$ cat src/rtl/buf_col_sel_counter.sv
// Column-select register for the line-buffer muxes: direct load, stepped sweeps
// (single-shot or continuous wrap) and event pulses toward the buffer controller.
module buf_col_sel_counter #(
    parameter int SEL_W     = 2,
    parameter int NUM_COLS  = 3,
    parameter int START_COL = 0
) (
    input  logic                CLK,
    input  logic                RST_ASYNC_N,
    input  logic                CLEAR,
    input  logic                LOAD_EN,
    input  logic [SEL_W-1:0]    LOAD_VAL,
    input  logic                START,
    input  logic                STOP,
    input  logic                STEP_EN,
    input  logic                WRAP_MODE,
    output logic [SEL_W-1:0]    SEL_OUT,
    output logic [NUM_COLS-1:0] SEL_ONEHOT,
    output logic                BUSY,
    output logic                WRAP_PULSE,
    output logic                DONE,
    output logic                LOAD_ERR
);

    typedef enum logic {
        IDLE  = 1'b0,
        SWEEP = 1'b1
    } state_t;

    localparam logic [SEL_W-1:0]    LAST_SEL  = SEL_W'(NUM_COLS - 1);
    localparam logic [SEL_W-1:0]    START_SEL = SEL_W'(START_COL);
    localparam logic [NUM_COLS-1:0] ONE_HOT0  = NUM_COLS'(1);

    state_t                r_state;
    state_t                w_stateNext;
    logic [SEL_W-1:0]      r_sel;
    logic [SEL_W-1:0]      w_selNext;
    logic [NUM_COLS-1:0]   r_oneHot;
    logic                  r_wrapPulse;
    logic                  r_done;
    logic                  r_loadErr;
    logic                  w_wrap;
    logic                  w_done;
    logic                  w_loadErr;

    always_ff @(posedge CLK or negedge RST_ASYNC_N) begin
        if (!RST_ASYNC_N) begin
            r_state     <= IDLE;
            r_sel       <= START_SEL;
            r_oneHot    <= ONE_HOT0 << START_SEL;
            r_wrapPulse <= 1'b0;
            r_done      <= 1'b0;
            r_loadErr   <= 1'b0;
        end else begin
            r_state     <= w_stateNext;
            r_sel       <= w_selNext;
            r_oneHot    <= ONE_HOT0 << w_selNext;
            r_wrapPulse <= w_wrap;
            r_done      <= w_done;
            r_loadErr   <= w_loadErr;
        end
    end

    // Priority CLEAR > STOP > LOAD/START > STEP_EN; STOP only has meaning in SWEEP.
    always_comb begin
        w_stateNext = r_state;
        w_selNext   = r_sel;
        w_wrap      = 1'b0;
        w_done      = 1'b0;
        w_loadErr   = 1'b0;
        if (CLEAR) begin
            w_stateNext = IDLE;
            w_selNext   = START_SEL;
        end else if (r_state == SWEEP) begin
            if (STOP) begin
                w_stateNext = IDLE;
            end else begin
                w_loadErr = LOAD_EN;
                if (STEP_EN) begin
                    if (r_sel == LAST_SEL) begin
                        w_selNext = '0;
                        w_wrap    = 1'b1;
                        if (!WRAP_MODE) begin
                            w_done      = 1'b1;
                            w_stateNext = IDLE;
                        end
                    end else begin
                        w_selNext = r_sel + 1'b1;
                    end
                end
            end
        end else begin
            if (LOAD_EN) begin
                if (LOAD_VAL <= LAST_SEL) begin
                    w_selNext = LOAD_VAL;
                end else begin
                    w_loadErr = 1'b1;
                end
            end
            if (START) begin
                w_stateNext = SWEEP;
            end
        end
    end

    assign SEL_OUT    = r_sel;
    assign SEL_ONEHOT = r_oneHot;
    assign BUSY       = (r_state == SWEEP);
    assign WRAP_PULSE = r_wrapPulse;
    assign DONE       = r_done;
    assign LOAD_ERR   = r_loadErr;

endmodule

$ cat config.mk
export PLATFORM = ihp-sg13g2
export DESIGN_NAME = buf_col_sel_counter
export DESIGN_NICKNAME = d
export VERILOG_FILES = /design/src/rtl/buf_col_sel_counter.sv
export SDC_FILE = /design/constraint.sdc
export NUM_CORES = 1
export LEC_CHECK = 0
export BUFFER_PORTS_ARGS = -buffer_cell sg13g2_buf_1
export CORE_AREA = 20 20 83 86
export CTS_CLUSTER_DIAMETER = 120
export DETAILED_ROUTE_END_ITERATION = 8
export DIE_AREA = 0 0 103 106
export PLACE_DENSITY_LB_ADDON = 0.2
export SYNTH_ARGS = -nofsm -noshare
export SYNTH_HDL_FRONTEND = slang
export SYNTH_SLANG_ARGS = --single-unit
$ cat constraint.sdc
create_clock -name CLK -period 2.09 [get_ports CLK]
set_input_delay 0.1045 -clock CLK [delete_from_list [all_inputs] [get_ports CLK]]
set_output_delay 0.1045 -clock CLK [all_outputs]
set_load 0.005 [all_outputs]
==> results.md, run 1 <==
Status:
- The flow ran to the end, and the final reports show no timing, DRC or antenna violations.

Yosys:
- The synthesized netlist cell count is 54.
- In this run, synthesis produced a sequential element count of 9.
- The proportion of netlist area held by the largest area contributor is 0.506.
- The cell taking the most area after synthesis is sg13g2_dfrbpq_1.
- Among all flip-flop cells after synthesis, the most frequent one is sg13g2_dfrbpq_1.
- In the post-synthesis netlist, the cell with the most instances is sg13g2_dfrbpq_1.
- The number of nets handed over by synthesis was 64.
- The post-synthesis sequential area ratio is 0.506.
- The cell area after synthesis is 871 sq um.
- Sorting the synthesized cells by how often they occur yields 9 x sg13g2_dfrbpq_1, 6 x sg13g2_o21ai_1, 5 x sg13g2_nand2_1, 5 x sg13g2_nor2b_1, 4 x sg13g2_inv_1.
- By area the synthesized netlist is led by sg13g2_dfrbpq_1 51%, sg13g2_o21ai_1 6.3%, sg13g2_nor2b_1 5.2%, sg13g2_nand2_1 4.2%, sg13g2_nand2b_1 3.1%.
- Synthesis instantiated 22 different standard cells from the library.
- A synthesized cell averages 16.1 sq um.
- The total number of yosys warnings is 1.

Worst hold path:
- The worst hold path belongs to the class in2reg.

Power and ir drop:
- The fraction of power spent switching nets is 0.183.
- Of the total power, combinational logic draws 0.124.
- Cell internal power was estimated by the tool at 0.000297 W.
- Across the VDD grid, the largest voltage drop is 0.783 mV.
- Summed over all cells, the static leakage comes to 173 nW.
- The fraction of power consumed by the clock network is 0.191.
- The sequential share of power is 0.686.
- The ratio of total power to cell area is 349 nW/um^2.
- The power after layout is 0.000363 W.
- The analysis attributes to net switching a power of 0.0000666 W.

Final layout:
- Fill cells in the final layout number 269.
- After the last flow step, the layout net total stands at 88.
- The number of diodes added for antenna fixing is 0.
- Of the cells placed in the final design, the portion with a size suffix greater than 1 is 0.117.
- After routing the design area is 1040 sq um.
- Once layout is complete, the utilization of the core stands at 0.276.
- The area growth from synthesis to layout is 19.6%.

Placed design:
- The total half-perimeter wirelength after legalization and detailed placement is 1500 um.
- The placer's final routability congestion estimate is 0.483.
- The placed cell area is 1010 sq um.
- The number of buffers inserted by port buffering is 18.

STA:
- The count of final hold-check violations is 0.
- The worst path in the final design needs a cycle of 0.861 ns, including I/O delays and setup.
- The number of max-fanout violations in the final report is 0.
- At the pin with the least slew margin, the transition time is 0.169 ns.
- Hold timing on the final database bottoms out at a slack of 0.122 ns.
- Setup repair after global routing left no endpoint under its margin.
- The setup violation total in the final timing report is 0.
- The post-route fraction of the period consumed by the critical path is 0.412.
- The summed negative setup slack over all endpoints is 0 ns.
- Clock skew on the completed layout was measured at 0.00165 ns.
- The count of pins over their slew limit is 0.
- The top achievable clock speed is 1160 MHz.
- The max-slew headroom at the worst pin is 0.933.

CTS:
- The number of hold buffers added after cts is 0.
- The count of instances resized after the clock tree is built is 0.
- TritonCTS built the clock tree.
- The number of buffers added for setup after CTS is 0.
- Buffers inserted during clock tree synthesis total 3.
- CTS built an H-tree with a depth of 1.
- The post-CTS clock slew at the launch and capture registers of the worst setup and hold paths is 0.06 ns.
- The root buffer cell is sg13g2_buf_2.
- The later pin in the worst-skew pair is clocked with a latency of 0.16 ns.
- The clock drives 9 sinks.
- No sink is reached through more buffers than the 2 on the longest clock path.

Setup path:
- The worst setup path is of the reg2reg kind.
- The cell with the largest stage delay on the worst path is sg13g2_dfrbpq_1.
- Walking the worst path, the cells encountered are nor2b_1, nand3b_1, a22oi_1, inv_1.
- The category of the worst setup path launch point is a flip-flop.
- The data arrival time at the worst-slack endpoint is 0.92 ns.
- STA puts the critical path data required time at 2.15 ns.
- The maximum fanout encountered on the critical timing path is 7.
- The endpoint type of the worst setup path is a flip-flop.
- For this run, the slowest stage of the critical path takes 0.26 ns.

Detailed routing:
- After detailed routing, the average wire length per cell comes to 23.1 um.
- The routed length on Metal4 is 56 um.
- The number of remaining DRC errors is 0.
- The wire length on Metal3 is 710 um.
- The overall routed net length is 1780 um.
- For this block, the via count after detailed routing is 436.
- The routed length on Metal2 is 1010 um.
- The first routing iteration left 26 violations.
- The detailed-router iteration count before antenna repair is 4.
- The detail route stage leaves a number of antenna-violating nets equal to 0.
- The detail-routed via count per cell is 5.66.

Global routing:
- For this run, the total global-route usage over all layers was measured as 0.0256.
- The first-pass GRT wire length is 2890 um.
- The total global routing overflow is 0.
- The via count of the first global-routing pass was 456.
- The initial antenna violation count was 0.
- The pin count of the biggest net entering global routing is 8.

Floorplanning:
- The count of boundary I/O pins is 19.
- After floorplanning, the core was divided into 16 placement rows.
- The height of the die is 106 um.
- The die footprint is 10900 sq um.
- The initial utilization of the core area, before any placement, comes to 0.231.
- The tap cell count is 0.
- The width of the die is 103 um.
- The core footprint is 3770 sq um.

Run:
- Max-cap violations in this run came to 0.
-- worst max-delay path: cells and delay by family, from the launching register on --
| kind | cells | cell delay [ns] |
|---|---|---|
| AO/OA/AOI/OAI | 1 | 0.11 |
| AND/OR/NAND/NOR | 2 | 0.35 |
| buffers and inverters | 1 | 0.04 |
| flip-flops | 1 | 0.26 |
-- cell type report --
cell class              count  area, sq um  area share
flip-flops and latches      9          441       0.423
multi-input cells          41          408       0.392
repair buffers             19          138       0.132
clock buffers               3         27.2      0.0261
inverters                   4         21.8      0.0209
clock inverters             1         5.44     0.00523
-- metal layers --
metal | part of all wire | vias to the layer above | global-route usage
Metal1 | - | 233 | -
Metal2 | 0.57 | 191 | 0.0717
Metal3 | 0.40 | 12 | 0.0362
Metal4 | 0.031 | 0 | 0
Metal5 | 0 | - | 0
-- power groups by stage --
stage / registers [W] / logic (W) / clock network [W]
finish: 0.000249 / 0.0000449 / 0.0000694
floorplan: 0.000253 / 0.0000264 / 0
global placement: 0.000253 / 0.0000461 / 0
CTS: 0.000249 / 0.0000458 / 0.0000724
detailed placement: 0.000253 / 0.0000455 / 0
global route: 0.000249 / 0.0000511 / 0.0000793
-- path summary, 6_finish.rpt --
path / startpoint / to / slack, ns / depth (start not counted)
setup / recovery: SEL_OUT[1] / BUSY / 1.23 / 4
hold / removal: CLEAR / LOAD_ERR / 0.12 / 2
setup reg to reg: SEL_OUT[1] / BUSY / 1.23 / 4
hold reg to reg: SEL_OUT[0] / WRAP_PULSE / 0.33 / 1
max in group asynchronous: RST_ASYNC_N / WRAP_PULSE / 1.67 / 2
min in group asynchronous: RST_ASYNC_N / SEL_ONEHOT[1] / 0.18 / 1
-- cells by family after synthesis --
family,Yosys count,synth area share
buffers and inverters,4,0.0250
DFF,9,0.506
muxes,2,0.0438
and+or+nand+nor,30,0.329
AOI/OAI and AO/OA,9,0.0958
-- flip-flops by register name, indices dropped and copies added (netlist names) --
signal and count:
SEL_OUT 2, LOAD_ERR 1, BUSY 1, SEL_ONEHOT 3, DONE 1, WRAP_PULSE 1
-- through the flow --
step | std cells | setup WS (ns)
global placement | 73 | 1.25
global route | 77 | 1.13
finish | 77 | 1.23
CTS | 77 | 1.22
floorplan | 54 | 1.37
detailed placement | 73 | 1.23
-- cell usage in the layout, fill, tap and decap left out --
cell type / instances
sg13g2_buf_1: 19
sg13g2_dfrbpq_1: 9
sg13g2_o21ai_1: 6
sg13g2_nand2_1: 5
sg13g2_inv_1: 5
sg13g2_nor2b_1: 5
sg13g2_nand2b_1: 3
sg13g2_buf_2: 3
sg13g2_or2_1: 2
sg13g2_a21oi_1: 2
sg13g2_nor2b_2: 2
sg13g2_and2_1: 2
sg13g2_nand3_1: 2
sg13g2_nor2_1: 2
sg13g2_nor2_2: 1
sg13g2_nand2b_2: 1
sg13g2_mux2_1: 1
sg13g2_or3_2: 1
sg13g2_nand4_1: 1
sg13g2_nand3b_1: 1
sg13g2_a22oi_1: 1
sg13g2_mux2_2: 1
sg13g2_nor3_1: 1
sg13g2_nor4_1: 1
Note: power is estimated with default switching activity, not from simulation.
==> run 2: changes to the inputs <==
Clock period 2.09 ns to 0.8 ns, I/O delays scaled along.
==> run 2 against run 1 <==
Compared with the run above: critical path depth unchanged; wire length increased by 1.3%; flip-flop and latch count unchanged; non-clock buffer count increased by 5; worst setup slack lost 1.2 ns; register-to-register slack lost 1.2 ns; final cell count rose by 6.5%; clock skew grew 0.0030 ns; sequential power rose to 2.6 times the previous value; clock-buffer cell count did not move; sequential share of layout area shrank 1.7 points.
==> results.md, run 2 (synthesized netlist as in run 1, its figures left out) <==
STA:
- The number of max-fanout violations in the final report was 0 (unchanged).
- The final critical delay including setup and external delays was 0.728 ns (was 0.861 ns).
- The count of final hold-check violations was 0 (unchanged).
- The summed negative setup slack over all endpoints is 0 ns (unchanged).
- The slew at the pin closest to its max-slew limit is 0.185 ns (was 0.169 ns).
- The post-layout worst setup margin was 0.0723 ns (was 1.23 ns).
- The setup violation total in the final timing report is 0 (unchanged).
- The count of pins over their slew limit came to 0 (unchanged).
- RSZ-0062 raised after global routing: false (unchanged).
- The post-route fraction of the period consumed by the critical path was 0.910 (was 0.412).
- The top achievable clock speed was 1370 MHz (was 1160 MHz).
- The final worst hold slack is 0.0584 ns (was 0.122 ns).
- The clock tree skew after final layout came to 0.00469 ns (was 0.00165 ns).
- The max-slew headroom at the worst pin is 0.926 (was 0.933).

Floorplanning:
- The die footprint came to 10900 sq um (unchanged).
- The core footprint was 3770 sq um (unchanged).
- The tap cell count came to 0 (unchanged).
- The width of the die came to 103 um (unchanged).
- The height of the die is 106 um (unchanged).
- The number of placement rows is 16 (unchanged).
- The count of boundary I/O pins is 19 (unchanged).
- The initial core utilization is 0.231 (unchanged).

Final layout:
- The net count reported at finish is 93 (was 88).
- Highest-count cells in the layout ignoring fill and taps: 23 x sg13g2_buf_1, 6 x sg13g2_dfrbpq_1, 6 x sg13g2_o21ai_1, 5 x sg13g2_nand2_1, 5 x sg13g2_inv_1 (was 19 x sg13g2_buf_1, 9 x sg13g2_dfrbpq_1, 6 x sg13g2_o21ai_1).
- The area used by sequential logic in the layout is 446 sq um (was 441 sq um).
- The share of layout cells above drive strength 1 came to 0.195 (was 0.117).
- The multi-input combinational cell area is 421 sq um (was 408 sq um).
- The flip-flop count of the largest register, all copies and words added is 3 (unchanged).
- The area growth from synthesis to layout is 26.0% (was 19.6%).
- The number of diodes added for antenna fixing was 0 (unchanged).
- The most frequent standard cell in the layout excluding fill and tap cells is sg13g2_buf_1 (unchanged).
- The final instance area is 1100 sq um (was 1040 sq um).
- The final-layout fill cell count is 274 (was 269).

CTS:
- The number of CTS-inserted buffers is 3 (unchanged).
- The CTS tree was built (unchanged).
- The number of buffers on the longest clock path is 2 (unchanged).
- The clock sink count is 9 (unchanged).
- The clock latency at the later pin of the worst-skew pair is 0.16 ns (about the same).
- The count of instances resized after the clock tree is built is 0 (unchanged).
- The depth of the CTS H-tree is 1 (unchanged).
- The number of hold buffers added after cts is 0 (unchanged).
- The post-CTS clock slew at the launch and capture registers of the worst setup and hold paths is 0.06 ns (about the same).
- The number of buffers added for setup after CTS is 0 (unchanged).
- The root buffer cell is sg13g2_buf_2 (unchanged).

Power and ir drop:
- The worst ir drop on vdd is 3.97 mV (was 0.783 mV).
- The ratio of total power to cell area is 872 nW/um^2 (was 349 nW/um^2).
- The power after layout is 0.000958 W (was 0.000363 W).
- The leakage power summed over all cells came to 169 nW (was 173 nW).

Setup path:
- The type of the setup path with the least slack is reg2reg (unchanged).
- The category of the worst setup path launch point is a flip-flop (unchanged).
- The data arrival time at the worst-slack endpoint is 0.76 ns (was 0.92 ns).
- The endpoint required time on the critical path was 0.83 ns (was 2.15 ns).
- The endpoint type of the worst setup path is a flip-flop (unchanged).
- The launch point of the critical path is SEL_OUT[0] (was SEL_OUT[1]).
- The start of the worst register-to-register path is SEL_OUT[0] (was SEL_OUT[1]).
- The maximum fanout encountered on the critical timing path is 5 (was 7).

Run:
- The total of max-cap violations is 0 (unchanged).

Status:
- Status: complete, no violations (unchanged).

Detailed routing:
- The detail-routed via count per cell is 5.33 (was 5.66).
- The number of remaining DRC errors is 0 (unchanged).
- The overall routed net length is 1800 um (was 1780 um).
- The via count is 437 (was 436).
- The remaining antenna violation count after routing came to 0 (unchanged).
- The average wire per cell in the routed design is 22.0 um (was 23.1 um).
- The count of routing violations after the opening detailed-route iteration is 28 (was 26).
- The detailed-router iteration count before antenna repair is 4 (unchanged).

Global routing:
- The initial antenna violation count was 0 (unchanged).
- The first-pass GRT wire length was 2910 um (was 2890 um).
- The total track usage is 0.0255 (was 0.0256).
- The via count of the first global-routing pass is 467 (was 456).
- The pin count of the biggest net entering global routing is 8 (unchanged).
- The total global routing overflow is 0 (unchanged).

Placed design:
- The post-placement setup slack is 0.0253 ns (was 1.23 ns).
- The placed cell area is 1050 sq um (was 1010 sq um).
- The total half-perimeter wirelength after legalization and detailed placement is 1570 um (was 1500 um).
- The number of buffers inserted by port buffering is 18 (unchanged).
- The placer's final routability congestion estimate is 0.483 (about the same).

Worst hold path:
- The worst min-delay path startpoint was CLEAR (unchanged).
- The worst min-delay path class is in2reg (unchanged).
-- run 2: report_power, final --
part           switching, W  total [W]  internal, W
Sequential        0.0000117   0.000655     0.000643
Combinational     0.0000625   0.000130    0.0000670
Clock             0.0000953   0.000174    0.0000782
Total              0.000169   0.000958     0.000788
-- run 2: area by class of cell --
class / count / area share
clock inverters: 1 / 0.00496
inverters: 4 / 0.0198
flip-flops and latches: 9 / 0.407
repair buffers: 24 / 0.160
multi-input cells: 41 / 0.383
clock buffers: 3 / 0.0248
-- run 2: worst max-delay path, cell delays in order, from the launching register on --
cell	delay, ns
sg13g2_dfrbpq_2	0.22
sg13g2_nor2b_2	0.12
sg13g2_nor2b_1	0.12
sg13g2_a21oi_1	0.05
sg13g2_o21ai_1	0.10
-- run 2: routing by layer --
layer	GRT usage	routed length (um)	up-vias
Metal3	0.0346	672	10
Metal4	0	57	0
Metal2	0.0736	1070	184
Metal5	0	0	-
Metal1	-	-	243
-- run 2: path summary, 6_finish.rpt --
kind                                 end  slack (ns)  cells after the start
setup / recovery           SEL_ONEHOT[2]        0.07                      4
hold / removal                  LOAD_ERR        0.06                      2
setup reg to reg           SEL_ONEHOT[2]        0.07                      4
hold reg to reg               WRAP_PULSE        0.33                      2
max in group asynchronous           DONE        0.47                      2
min in group asynchronous  SEL_ONEHOT[2]        0.19                      1
-- run 2: stage by stage --
stage,instances,util
6_report,82,0.291
3_5_place_dp,78,0.277
5_1_grt,82,0.291
4_1_cts,82,0.286
2_1_floorplan,54,-
3_3_place_gp,78,0.277
==> run 3: changes to the inputs <==
Settings changed: CORE_AREA 20 20 83 86 to 18 18 81 84, DIE_AREA 0 0 103 106 to 0 0 99 102.
==> run 3 against run 2 <==
Compared with the run above: register-to-register slack about the same; power up 0.54%; global-route usage up 0.22 points; sequential share of layout area up 0.20 points; via count down 6.6%; non-clock buffer count unchanged; worst hold slack worse by 0.0017 ns; critical path depth unchanged; wire length down 1.9%; worst setup slack better by 0.012 ns; largest cell class unchanged.
==> results.md, run 3 (synthesized netlist as in run 1, its figures left out) <==
Setup path:
- The type of the setup path with the least slack is reg2reg (unchanged).
- The data arrival time at the worst-slack endpoint was 0.76 ns (about the same).
- The end of the worst register-to-register path is SEL_OUT[0] (was SEL_ONEHOT[2]).
- The maximum fanout encountered on the critical timing path is 5 (unchanged).
- The endpoint type of the worst setup path is a flip-flop (unchanged).
- The minimum setup slack among reg-to-reg paths is 0.08 ns (was 0.07 ns).
- The start of the worst register-to-register path is BUSY (was SEL_OUT[0]).
- Crit-path cells: nor2_2, nor2b_1, nand2b_1, nand3_1 (was nor2b_2, nor2b_1, a21oi_1, o21ai_1).
- The cell with the largest stage delay on the worst path is sg13g2_dfrbpq_2 (unchanged).
- The number of cells on the worst reg-to-reg path is 4 (unchanged).
- The endpoint required time on the critical path was 0.84 ns (was 0.83 ns).
- The category of the worst setup path launch point is a flip-flop (unchanged).
- The delay of the slowest critical-path stage is 0.22 ns (about the same).

Power and ir drop:
- The ratio of total power to cell area came to 882 nW/um^2 (was 872 nW/um^2).
- The worst ir drop on vdd is 4.17 mV (was 3.97 mV).
- The power after layout is 0.000963 W (was 0.000958 W).
- The leakage power summed over all cells came to 184 nW (was 169 nW).

STA:
- The final critical delay including setup and external delays is 0.715 ns (was 0.728 ns).
- The count of pins over their slew limit is 0 (unchanged).
- The top achievable clock speed is 1400 MHz (was 1370 MHz).
- The clock tree skew after final layout is 0.000862 ns (was 0.00469 ns).
- The setup violation total in the final timing report is 0 (unchanged).
- The count of final hold-check violations was 0 (unchanged).
- The slew at the pin closest to its max-slew limit is 0.182 ns (was 0.185 ns).
- The max-slew headroom at the worst pin is 0.928 (was 0.926).
- The summed negative setup slack over all endpoints came to 0 ns (unchanged).
- The number of max-fanout violations in the final report is 0 (unchanged).
- The post-route fraction of the period consumed by the critical path is 0.894 (was 0.910).
- RSZ-0062 raised after global routing: false (unchanged).

CTS:
- The number of CTS-inserted buffers is 3 (unchanged).
- The post-CTS clock slew at the launch and capture registers of the worst setup and hold paths was 0.06 ns (about the same).
- The number of buffers added for setup after CTS is 0 (unchanged).
- The depth of the CTS H-tree is 1 (unchanged).
- The CTS tree was built (unchanged).
- The number of buffers on the longest clock path is 2 (unchanged).
- The root buffer cell is sg13g2_buf_2 (unchanged).
- The number of hold buffers added after cts was 0 (unchanged).
- The count of instances resized after the clock tree is built is 0 (unchanged).
- The clock sink count was 9 (unchanged).
- The clock latency at the later pin of the worst-skew pair is 0.16 ns (about the same).

Detailed routing:
- The overall routed net length came to 1770 um (was 1800 um).
- The detail-routed via count per cell is 4.98 (was 5.33).
- The routed length on Metal2 is 1140 um (was 1070 um).
- The via count is 408 (was 437).
- The routed length on Metal4 is 13 um (was 57 um).
- The detailed-router iteration count before antenna repair is 2 (was 4).
- The remaining antenna violation count after routing came to 0 (unchanged).
- The average wire per cell in the routed design is 21.6 um (was 22.0 um).
- The number of remaining DRC errors is 0 (unchanged).
- The count of routing violations after the opening detailed-route iteration is 49 (was 28).
- The wire length on Metal3 is 617 um (was 672 um).

Global routing:
- The Metal3 track demand over resource is 0.0342 (was 0.0346).
- The total track usage came to 0.0277 (was 0.0255).
- The via count of the first global-routing pass is 483 (was 467).
- The most used routing layer was Metal2 (unchanged).
- The initial antenna violation count is 0 (unchanged).
- The pin count of the biggest net entering global routing is 8 (unchanged).
- The Metal2 capacity usage during global routing is 0.0818 (was 0.0736).
- The total global routing overflow is 0 (unchanged).
- The first-pass GRT wire length is 2940 um (was 2910 um).
- The global-route Metal4 utilization came to 0 (unchanged).

Final layout:
- The area growth from synthesis to layout is 25.4% (was 26.0%).
- The most frequent standard cell in the layout excluding fill and tap cells is sg13g2_buf_1 (unchanged).
- The final-layout fill cell count is 289 (was 274).
- Highest-count cells in the layout ignoring fill and taps: 23 x sg13g2_buf_1, 6 x sg13g2_dfrbpq_1, 6 x sg13g2_o21ai_1, 5 x sg13g2_nand2_1, 5 x sg13g2_inv_1 (unchanged).
- The net count reported at finish is 93 (unchanged).
- The multi-input combinational cell area is 415 sq um (was 421 sq um).
- The area used by sequential logic in the layout came to 446 sq um (unchanged).
- The number of diodes added for antenna fixing came to 0 (unchanged).
- The flip-flop count of the largest register, all copies and words added is 3 (unchanged).
- The share of layout cells above drive strength 1 is 0.183 (was 0.195).

Status:
- Status: complete, no violations (unchanged).

Floorplanning:
- The height of the die was 102 um (was 106 um).
- The tap cell count is 0 (unchanged).
- The count of boundary I/O pins was 19 (unchanged).
- The initial core utilization is 0.217 (was 0.231).
- The width of the die is 99 um (was 103 um).
- The number of placement rows is 17 (was 16).
- The core footprint is 4010 sq um (was 3770 sq um).
- The die footprint is 10100 sq um (was 10900 sq um).

Worst hold path:
- The number of cells on the worst hold path is 2 (unchanged).
- The worst min-delay path class is in2reg (unchanged).
- The hold-critical path endpoint is LOAD_ERR (unchanged).
- The worst min-delay path startpoint was CLEAR (unchanged).

Run:
- The total of max-cap violations is 0 (unchanged).

Placed design:
- The number of buffers inserted by port buffering is 18 (unchanged).
- The total half-perimeter wirelength after legalization and detailed placement is 1500 um (was 1570 um).
- The placer's final routability congestion estimate is 0.449 (was 0.483).
## run 3: changes by cell type in the layout (fill, tap and decap cells not counted)
cell / previous run / this run
sg13g2_nand2b_1: 2 / 3
sg13g2_nand2b_2: 2 / 1
## run 3: power breakdown
part | switching, W | internal (W) | total [W]
Combinational | 0.0000643 | 0.0000658 | 0.000130
Clock | 0.000103 | 0.0000784 | 0.000182
Sequential | 0.00000930 | 0.000642 | 0.000651
## run 3: worst max path at each step
stage / start / endpoint
after floorplan: SEL_OUT[1] / BUSY
after global placement: SEL_OUT[1] / BUSY
after detailed placement: SEL_OUT[1] / BUSY
after CTS: SEL_OUT[1] / BUSY
after global routing: SEL_OUT[0] / SEL_OUT[1]
final: BUSY / SEL_OUT[0]
## run 3: worst max-delay path, delay by kind of cell, from the launching register on
family | cells | cell delay (ns)
flip-flops | 1 | 0.22
AND/OR/NAND/NOR | 4 | 0.39
## run 3: routing by layer
metal   share of wire  vias to the layer above
Metal2           0.64                      163
Metal1              -                      243
Metal3           0.35                        2
Metal4         0.0074                        0
Metal5              0                        -
## run 3: stage by stage
step	utilization	std cells	hold slack (ns)	cell area (sq um)	setup WS [ns]
2_1_floorplan	-	54	0.0981	871	0.0754
3_3_place_gp	0.261	78	0.228	1050	-0.00397
3_5_place_dp	0.261	78	0.227	1050	0.0282
4_1_cts	0.269	82	0.0512	1080	0.0207
5_1_grt	0.272	82	0.0526	1090	0.0122
6_report	0.272	82	0.0566	1090	0.0847
## run 3: final cells by class
type	instances	share of cell area
clock buffer	3	0.0249
sequential	9	0.409
timing repair buffer	24	0.161
inverter	4	0.0199
clock inverter	1	0.00498
multi-input combinational	41	0.380
